**src/rtl/gcd_list_reducer_pkg.sv**
```systemverilog
// Shared field layout for the list reducer's input stream and the GCD unit's
// request message, so the reducer and the GCD unit agree on packing.
package gcd_list_reducer_pkg;

    localparam int P_NBITS_DEFAULT = 16;

    // in_msg = {last, value}
    function automatic int in_last_idx(input int nbits);
        return nbits;
    endfunction

    function automatic int in_value_msb(input int nbits);
        return nbits - 1;
    endfunction

    // gcd_req_msg = {A, B}
    function automatic int req_a_msb(input int nbits);
        return 2 * nbits - 1;
    endfunction

    function automatic int req_a_lsb(input int nbits);
        return nbits;
    endfunction

    function automatic int req_b_msb(input int nbits);
        return nbits - 1;
    endfunction

    localparam int REQ_B_LSB = 0;

    typedef enum logic {
        ACC_SEL_IN   = 1'b0,
        ACC_SEL_RESP = 1'b1
    } acc_sel_t;

endpackage

```
**src/rtl/gcd_list_reducer_dpath.sv**
```systemverilog
// Datapath of the list reducer: running result, current element and its
// last flag, plus the short-circuit comparator on the running result.
module gcd_list_reducer_dpath
    import gcd_list_reducer_pkg::*;
#(
    parameter int p_nbits = P_NBITS_DEFAULT
) (
    input  logic                   clk,
    input  logic                   reset,
    input  logic [p_nbits:0]       in_msg,
    input  logic [p_nbits-1:0]     gcd_resp_msg,
    input  logic                   acc_en,
    input  acc_sel_t               acc_sel,
    input  logic                   x_en,
    output logic                   in_last,
    output logic                   last_flag,
    output logic                   acc_is_one,
    output logic [2*p_nbits-1:0]   gcd_req_msg,
    output logic [p_nbits-1:0]     out_msg
);

    localparam int LAST_IDX = in_last_idx(p_nbits);
    localparam int VAL_MSB  = in_value_msb(p_nbits);
    localparam int A_MSB    = req_a_msb(p_nbits);
    localparam int A_LSB    = req_a_lsb(p_nbits);
    localparam int B_MSB    = req_b_msb(p_nbits);

    logic [p_nbits-1:0] acc_reg;
    logic [p_nbits-1:0] x_reg;
    logic               last_reg;
    logic [p_nbits-1:0] in_value;
    logic [p_nbits-1:0] acc_d;

    assign in_value = in_msg[VAL_MSB:0];
    assign in_last  = in_msg[LAST_IDX];
    assign acc_d    = (acc_sel == ACC_SEL_RESP) ? gcd_resp_msg : in_value;

    always_ff @(posedge clk) begin
        if (reset) begin
            acc_reg  <= '0;
            x_reg    <= '0;
            last_reg <= 1'b0;
        end else begin
            if (acc_en) acc_reg <= acc_d;
            if (x_en) begin
                x_reg    <= in_value;
                last_reg <= in_last;
            end
        end
    end

    // Once the running result is 1 the list GCD is settled; skip the unit.
    assign acc_is_one = (acc_reg == {{(p_nbits-1){1'b0}}, 1'b1});
    assign last_flag  = last_reg;

    assign gcd_req_msg[A_MSB:A_LSB]     = acc_reg;
    assign gcd_req_msg[B_MSB:REQ_B_LSB] = x_reg;
    assign out_msg                      = acc_reg;

endmodule

```
**src/rtl/gcd_list_reducer.sv**
```systemverilog
// Folds a last-terminated stream of values into its GCD by issuing one
// {running result, element} request at a time to an external GCD unit.
//
// state | meaning
// FIRST | waiting for the first element of a list
// NEXT  | waiting for a further element
// REQ   | presenting {acc, x} to the GCD unit
// WAIT  | waiting for the GCD unit's response
// DONE  | presenting the list result
module gcd_list_reducer
    import gcd_list_reducer_pkg::*;
#(
    parameter int p_nbits = P_NBITS_DEFAULT
) (
    input  logic                   clk,
    input  logic                   reset,
    input  logic                   in_val,
    output logic                   in_rdy,
    input  logic [p_nbits:0]       in_msg,
    output logic                   gcd_req_val,
    input  logic                   gcd_req_rdy,
    output logic [2*p_nbits-1:0]   gcd_req_msg,
    input  logic                   gcd_resp_val,
    output logic                   gcd_resp_rdy,
    input  logic [p_nbits-1:0]     gcd_resp_msg,
    output logic                   out_val,
    input  logic                   out_rdy,
    output logic [p_nbits-1:0]     out_msg
);

    typedef enum logic [2:0] {
        FIRST = 3'd0,
        NEXT  = 3'd1,
        REQ   = 3'd2,
        WAIT  = 3'd3,
        DONE  = 3'd4
    } state_t;

    state_t   state, state_next;
    logic     acc_en;
    acc_sel_t acc_sel;
    logic     x_en;
    logic     in_last;
    logic     last_flag;
    logic     acc_is_one;

    gcd_list_reducer_dpath #(.p_nbits(p_nbits)) u_dpath (
        .clk          (clk),
        .reset        (reset),
        .in_msg       (in_msg),
        .gcd_resp_msg (gcd_resp_msg),
        .acc_en       (acc_en),
        .acc_sel      (acc_sel),
        .x_en         (x_en),
        .in_last      (in_last),
        .last_flag    (last_flag),
        .acc_is_one   (acc_is_one),
        .gcd_req_msg  (gcd_req_msg),
        .out_msg      (out_msg)
    );

    always_ff @(posedge clk) begin
        if (reset) state <= FIRST;
        else       state <= state_next;
    end

    always_comb begin
        state_next   = state;
        in_rdy       = 1'b0;
        gcd_req_val  = 1'b0;
        gcd_resp_rdy = 1'b0;
        out_val      = 1'b0;
        acc_en       = 1'b0;
        acc_sel      = ACC_SEL_IN;
        x_en         = 1'b0;
        case (state)
            FIRST: begin
                in_rdy = 1'b1;
                if (in_val) begin
                    acc_en     = 1'b1;
                    state_next = in_last ? DONE : NEXT;
                end
            end
            NEXT: begin
                in_rdy = 1'b1;
                if (in_val) begin
                    x_en = 1'b1;
                    if (acc_is_one) state_next = in_last ? DONE : NEXT;
                    else            state_next = REQ;
                end
            end
            REQ: begin
                gcd_req_val = 1'b1;
                if (gcd_req_rdy) state_next = WAIT;
            end
            WAIT: begin
                gcd_resp_rdy = 1'b1;
                if (gcd_resp_val) begin
                    acc_en     = 1'b1;
                    acc_sel    = ACC_SEL_RESP;
                    state_next = last_flag ? DONE : NEXT;
                end
            end
            DONE: begin
                out_val = 1'b1;
                if (out_rdy) state_next = FIRST;
            end
            default: state_next = FIRST;
        endcase
    end

endmodule

```
**config.mk**
```make
export PLATFORM = ihp-sg13g2
export DESIGN_NAME = gcd_list_reducer
export DESIGN_NICKNAME = d
export VERILOG_FILES = /design/src/rtl/gcd_list_reducer_pkg.sv /design/src/rtl/gcd_list_reducer_dpath.sv /design/src/rtl/gcd_list_reducer.sv
export SDC_FILE = /design/constraint.sdc
export NUM_CORES = 1
export LEC_CHECK = 0
export BUFFER_PORTS_ARGS = -buffer_cell sg13g2_buf_2
export CORE_ASPECT_RATIO = 0.8
export CORE_MARGIN = 20
export CORE_UTILIZATION = 45
export CTS_CLUSTER_SIZE = 6
export DETAILED_ROUTE_END_ITERATION = 12
export PLACE_DENSITY_LB_ADDON = 0.12
export SLEW_MARGIN = 20
export SYNTH_ARGS = -nofsm -noshare
export SYNTH_HDL_FRONTEND = slang
export SYNTH_SLANG_ARGS = --single-unit
```
**constraint.sdc**
```tcl
create_clock -name clk -period 1.4 [get_ports clk]
set_clock_uncertainty 0.15 [all_clocks]
set_input_delay 0.07 -clock clk [delete_from_list [all_inputs] [get_ports clk]]
set_output_delay 0.07 -clock clk [all_outputs]
set_load 0.05 [all_outputs]
```
**After elaboration in Yosys (flattened, before gate mapping)**

Index checks and enable logic that the tools add are counted.

- Divide/modulo/power cells: 0
- Add/subtract/negate cells: 0
- Shift operators: 0
- Mux-type cells: 19
- Order comparisons: 0
- Equality and inequality tests: 10
- Reductions and logical operators: 3
- Bitwise gates (word level): 0
- Multiply operators: 0

Operator list:

| cell | count |
|---|---|
| $mux W3 | 8 |
| $eq A16 B1 Y1 const B | 1 |
| $mux W16 | 1 |
| $pmux W3 S5 | 1 |
| $ne A2 B2 Y1 const B | 5 |
| $mux W1 | 8 |
| $eq A3 B2 Y1 const B | 2 |
| $reduce_and A5 Y1 | 1 |
| $eq A3 B1 Y1 const B | 1 |
| $eq A3 B3 Y1 const B | 1 |
| $logic_not A3 Y1 | 1 |
| $pmux W1 S2 | 1 |
| $reduce_or A2 Y1 | 1 |

- Bits in read-only memories: 0
- Memories: 0
- RAM bits: 0
- Output and inout port bits: 52
- Latch bits: 0
- Bits in registers: 36

**Logic depth before layout (Yosys ltp)**

Gate-level depths: netlist (run 1).

- Depth in word-level cells: 4
- Gate-level depth with buffers: 8
- Mapped depth without buffers: 5

**Hierarchy**

From an unflattened synthesis (run 1), not the netlist that was laid out.

- Cell total of the unflattened synthesis: 226
- Area, all modules: 3792.1 um^2

By module, submodules not included:

| module | seq. area each (um^2) | area each (um^2) | instances | cells each |
|---|---|---|---|---|
| gcd_list_reducer_dpath | 1616.6 | 3314.9 | 1 | 188 |
| gcd_list_reducer | 147.0 | 477.2 | 1 | 38 |

**Worst setup path before layout (run 1)**

Ideal clock, no wire load.

- Path kind: register to register
- Start: register state[1]
- End: register u_dpath.acc_reg[11], in the netlist u_dpath.out_msg[11]
- Cell stages (with the launch flop): 8
- Clock period less this slack: 1.319 ns
- Setup time: 0.130 ns
- Path slack: 0.081 ns
- Arrival time: 1.039 ns
- Cell sequence: dfrbpq_1 nor2_2 nand3_1 buf_4 buf_8 mux2_1 nor2_1 nor3_1

- Word-level cells in the longest chain between the ends: 3
- Elaborated cells between the ends (all ways): 5
- Classes of those cells: eq/ne: 1; mux: 3; reduce/logical: 1

RTL lines:

| element | line | text |
|---|---|---|
| start: declaration | gcd_list_reducer.sv:39 | `state_t state, state_next;` |
| start signal: assignment | gcd_list_reducer.sv:64 | `else state <= state_next;` |
| $eq A3 B2 Y1 | gcd_list_reducer.sv:76 | `case (state)` |
| $mux W1 | gcd_list_reducer.sv:76 |  |
| $mux W16 | gcd_list_reducer_dpath.sv:36 | `assign acc_d = (acc_sel == ACC_SEL_RESP) ? gcd_resp_msg : in_value;` |
| end signal: assignment | gcd_list_reducer_dpath.sv:40 | `acc_reg <= '0;` |
| end signal: assignment | gcd_list_reducer_dpath.sv:44 | `if (acc_en) acc_reg <= acc_d;` |
| end: declaration | gcd_list_reducer_dpath.sv:28 | `logic [p_nbits-1:0] acc_reg;` |

Parallel ways exist; a longest one is shown, timed or not.
A chain may end at the register's enable or synchronous reset.

**Worst setup path after layout (run 1)**

- Start: register state[1]
- End: register u_dpath.acc_reg[15], in the netlist u_dpath.out_msg[15]

The elaborated chain is that of the path after synthesis.

==> results of run 1 <==
-- layout make-up --
cell class              instances  area, sq um
multi-input cells             156         1433
clock inverters                 4        21.77
fillers                       378         2259
inverters                       3        18.14
repair buffers                143         1515
flip-flops and latches         36         1764
tie cells                      36        261.3
clock buffers                   9        130.6
-- repair_timing --
| action | 4_1_cts | 5_1_grt |
|---|---|---|
| setup endpoints to repair | 0 | 7 |
| setup buffers | 0 | 1 |
| resized for setup | 0 | 0 |
| hold buffers | 34 | 0 |
| hold endpoints to repair | 35 | 0 |
-- power groups by stage --
stage | Sequential [uW] | Combinational, uW | Clock, uW
3_5_place_dp | 1580 | 700 | 0
2_1_floorplan | 1690 | 405 | 0
5_1_grt | 1570 | 814 | 553
6_report | 1560 | 760 | 490
4_1_cts | 1560 | 759 | 503
3_3_place_gp | 1580 | 698 | 0
-- logic make-up after synthesis --
kind of cell,count (synthesis),share of synthesized area (%)
AO/OA/AOI/OAI,30,7.949
buffers and inverters,33,8.212
flip-flops,36,50.52
multiplexers,14,7.277
other,1,0.2079
AND/OR/NAND/NOR,112,25.83
-- cells in the mapped netlist, types with 2 or more instances --
cell,number,area [sq um]
nor3_1,18,163.3
and3_1,2,25.40
dfrbpq_1,36,1764
nand2b_1,3,27.22
a22oi_1,3,32.55
nor4_1,3,32.66
buf_8,2,47.17
nand2_1,39,283.0
and2_1,2,18.14
nor2_2,2,21.77
buf_2,6,54.43
inv_1,2,10.89
buf_1,21,152.4
nand3_1,6,54.43
mux2_1,14,254.0
nor2_1,34,246.8
a21oi_1,24,217.7
o21ai_1,3,27.22
-- layout by cell type (no fill, tap or decap) --
cell type and n:
and2_1 2, inv_1 6, a22oi_1 3, nor2_1 34, a21oi_1 24, dlygate4sd3_1 34
inv_2 1, dfrbpq_1 36, or2_1 1, nor3_1 18, nand3_1 6, buf_4 9
nand4_1 1, and3_1 2, o21ai_1 3, nor4_1 3, nor2_2 2, buf_2 93
mux2_1 14, buf_1 16, nand2b_1 3, nor2b_1 1, tiehi 36, nand2_1 39
-- path summary, 6_finish.rpt --
check,from,end,slack (ns),depth (start not counted)
hold reg to reg,u_dpath.x_reg[3],u_dpath.x_reg[3],0.15,2
hold / removal,gcd_resp_val,u_dpath.out_msg[1],0.02,5
setup / recovery,state[1],u_dpath.out_msg[15],0.15,6
setup reg to reg,state[1],u_dpath.out_msg[15],0.15,6
-- layer usage --
layer   track usage (%)  routed length (microns)  share of wire [%]  up-vias
Metal5                0                        0                  0        -
Metal4                0                      220                2.5        0
Metal2            19.39                     4654                 52      845
Metal3            12.26                     4086                 46       26
Metal1                -                        -                  -     1051
-- stage by stage --
step	power, uW	instances	utilization [%]	setup slack, ns
2_1_floorplan	2099	261	-	0.08142
3_3_place_gp	2276	339	59.83	0.1563
3_5_place_dp	2281	339	59.83	0.09785
4_1_cts	2827	386	69.39	0.07128
5_1_grt	2938	387	69.49	0.03905
6_report	2814	387	69.49	0.1473
-- worst max-delay path, cell delays in order, from the launching register on --
cell	delay, ns
dfrbpq_1	0.21
nor2_2	0.11
nand3_1	0.14
buf_1	0.19
mux2_1	0.17
nor2_1	0.03
nor3_1	0.11
==> flow_summary.toml, run 1 <==
[logic_synthesis]
ys.flop_type = "dfrbpq_1"
syn_inst = 226
ys_ff_latch = 36
synth_cell_type_count = 24
synthesis.area_sq_um = 3491
synth_warnings = 1
ys_seq_area_share_pct = 50.52
avgSynthCellArea_sq_um = 15.45

[floorplanning]
die-area_sq_um = 16450
die_y_microns = 118.8
die_w_microns = 138.5
start_util_pct = 47.16
core_area_sq_um = 7403
core.rowCount = 20
num_tap_cells = 0
io_pins = 91

[pwr]
sw_frac_of_total_pct = 27.16
vdd.ir_drop.worst_v = 0.004720
internal_power_uw = 2050
leakagePower_uw = 0.1744
power.density_nw_per_um2 = 547.0
switchingPower_uw = 764.2
combPwrFrac_pct = 27.0
p_clk_share_pct = 17.4
pwr-share-seq_pct = 55.6

[placed_design]
post_dp_cell_area_sq_um = 4429
io_buffers = 90
gp_congestion = 0.5535
dp_hpwl_microns = 6952

[final_layout]
finalInstanceArea_sq_um = 5144
nets = 424
diodes = 0
syn_to_final_growth_pct = 47.35
drive_gt1_share_pct = 27.13

[global_routing]
antenna_found_initial = 0
grt_max_degree = 9
grt_use_total_pct = 7.673
grt_pass1_vias = 2093
grt_remaining_overflow = 0
grt_pass1_wl_microns = 13750

[sta]
rsz0062_at_grt = "false"
fin_setup_tns_ns = 0
slew_headroom_pct = 91.73
hold_violations = 0
drv_slew = 0
fin_crit_sh_pct = 89.48
fmax_mhz = 798.3
whs_ns = 0.01692
drv_fanout = 0
worst_pin_slew_ns = 0.2074
period_minus_slack_ns = 1.253
setup_viol = 0

[routing]
first_iter_violations = 42
wl_microns = 8961
ant_nets = 0
drc_errors = 0
vias = 1922
routedWlPerCell_microns = 23.16
drt_first_pass_iters = 4
via_per_inst = 4.966

[worst_setup_path]
start_kind = "flop"
worstSetupPathType = "flop to flop"
cp.required_ns = 1.34
path_max_fanout = 7
worstPathArrival_ns = 1.19
end_kind = "flop"

[job]
max-cap-violations = 0

[clocking]
clkSlewWorstSetupHoldPaths_ns = 0.04
htree_num_levels = 3
clockRootBuffer = "buf_4"
cts_buffer_depth = 2
clock_sinks = 36
cts_tree = "done"
worstSkewPairLatency_ns = 0.23
cts_buffers = 9

[min_path]
hp-class = "input pin to flop"

[status]
outcome = "finished, final reports clean"
(Power assumes the default switching activity.)
==> inputs of run 2 (changes only) <==
--- a/config.mk
+++ b/config.mk
@@ -11,7 +11,7 @@
 export CORE_UTILIZATION = 45
 export CTS_CLUSTER_SIZE = 6
 export DETAILED_ROUTE_END_ITERATION = 12
-export PLACE_DENSITY_LB_ADDON = 0.12
+export PLACE_DENSITY = 0.81
 export SLEW_MARGIN = 20
 export SYNTH_ARGS = -nofsm -noshare
 export SYNTH_HDL_FRONTEND = slang
==> run 2 against run 1 <==
Effect of this change: die area stayed put; maximum frequency is 1.4% lower; register-to-register slack worse by 0.02 ns; sequential share of layout area is 0.073 points higher; power is 0.11% higher; setup slack worse by 0.018 ns; sequential power hardly changed; clock-buffer cell count stayed put; combinational power hardly changed; first-iteration DRC count is 120% higher; critical endpoint is now state[2]; largest cell class unchanged; largest power group unchanged; highest routed layer unchanged.
==> flow_summary.toml, run 2 (synthesized netlist as in run 1, its figures left out) <==
[pwr]
switchingPower_uw = 768.9
pwr-share-seq_pct = 55.7
vdd.ir_drop.worst_v = 0.005357
sw_frac_of_total_pct = 27.30
internal_power_uw = 2048
p_clk_share_pct = 17.4
leakagePower_uw = 0.1758
power.density_nw_per_um2 = 548.8
combPwrFrac_pct = 27.0

[final_layout]
mostFrequentLayoutCells = "buf_2 (91), nand2_1 (39), dfrbpq_1 (36), tiehi (36)"
seqCellArea_sq_um = 1764
num-fill-cells = 369
final_util_pct = 69.34
multi_input_area_sq_um = 1433
nets = 423
syn_to_final_growth_pct = 47.04
layoutNonFillerInstCount = 386
diodes = 0
drive_gt1_share_pct = 26.68
final_common_cell = "buf_2"

[global_routing]
grt_pass1_wl_microns = 13890
grt_remaining_overflow = 0
grt_pass1_vias = 2044
grt_use_total_pct = 7.722
antenna_found_initial = 0
grt_max_degree = 9

[routing]
vias = 1955
drt_first_pass_iters = 4
wl_microns = 9162
drc_errors = 0
ant_nets = 0
routedWlPerCell_microns = 23.74
via_per_inst = 5.065
first_iter_violations = 91

[worst_setup_path]
worstPathArrival_ns = 1.23
max_stage_delay_ns = 0.23
start_kind = "flop"
cp.required_ns = 1.36
cp_cell_sequence = "nor4_1 -> nand4_1 -> o21ai_1 -> nand3_1 -> a21oi_1"
worstSetupPathType = "flop to flop"
critPathBufInv = 0
critPathTopFamily = "simple AND/OR/NAND/NOR gates"
end_kind = "flop"
path_max_fanout = 4
slowest_stage = "nor4_1"

[clocking]
cts_buffers = 9
worstSkewPairLatency_ns = 0.23
ctsResizeCount = 0
postCtsSetupBuffers = 0
cts_buffer_depth = 2
cts_tree = "done"
htree_num_levels = 3
clkSlewWorstSetupHoldPaths_ns = 0.04
clock_sinks = 36
ctsHoldBuffers = 34
clockRootBuffer = "buf_4"

[sta]
drv_slew = 0
whs_ns = 0.02128
fin_crit_sh_pct = 90.77
period_minus_slack_ns = 1.271
worst_pin_slew_ns = 0.2260
setup_viol = 0
drv_fanout = 0
slew_headroom_pct = 90.99
rsz0062_at_grt = "false"
fin_setup_tns_ns = 0
hold_violations = 0
fmax_mhz = 786.9

[job]
max-cap-violations = 0

[placed_design]
dp_hpwl_microns = 7146
io_buffers = 90
gp_congestion = 0.5779
dp.cells = 339

[floorplanning]
core_area_sq_um = 7403
die_y_microns = 118.8
die_w_microns = 138.5
start_util_pct = 47.16
num_tap_cells = 0
core.rowCount = 20
io_pins = 91
die-area_sq_um = 16450

[min_path]
hp-class = "input pin to flop"

[status]
outcome = "finished, final reports clean"
run 2: per-stage QoR:
stage	area (sq um)	total power, uW	worst slack (ns)
2_1_floorplan	3745	2099	0.08142
3_3_place_gp	4425	2271	0.1484
3_5_place_dp	4425	2283	0.1448
4_1_cts	5133	2826	0.1291
5_1_grt	5133	2923	0.03263
6_report	5133	2817	0.1292
run 2: power groups by stage:
stage                     Clock [uW]  Combinational (uW)  Sequential [uW]
after detailed placement           0                 700             1580
after floorplan                    0                 405             1690
final                            489                 759             1570
after global routing             535                 813             1580
after CTS                        499                 760             1570
after global placement             0                 692             1580
run 2: path summary, 6_finish.rpt:
kind,from,end,slack (ns),cells after the start
worst min register to register,u_dpath.x_reg[6],u_dpath.x_reg[6],0.15,2
worst min-delay path,in_val,u_dpath.x_reg[1],0.02,4
worst max register to register,u_dpath.out_msg[15],state[2],0.13,5
worst max-delay path,u_dpath.out_msg[15],state[2],0.13,5
run 2: cell type report:
class / instances / area share, %
clock buffer: 9 / 2.545
clock inverter: 4 / 0.4242
inverter: 3 / 0.3535
multi-input combinational: 156 / 27.93
sequential: 36 / 34.36
tie: 36 / 5.090
timing repair buffer: 142 / 29.30
run 2: metal layers:
| layer | track usage (%) | wire [microns] | part of all wire (%) |
|---|---|---|---|
| Metal5 | 0 | 0 | 0 |
| Metal4 | 0.08656 | 152 | 1.7 |
| Metal3 | 11.92 | 4121 | 45 |
| Metal2 | 19.99 | 4888 | 53 |
run 2: worst min-delay path, stage by stage:
cell,delay (ns)
buf_2,0.08
and3_1,0.12
nand2_1,0.05
a21oi_1,0.05
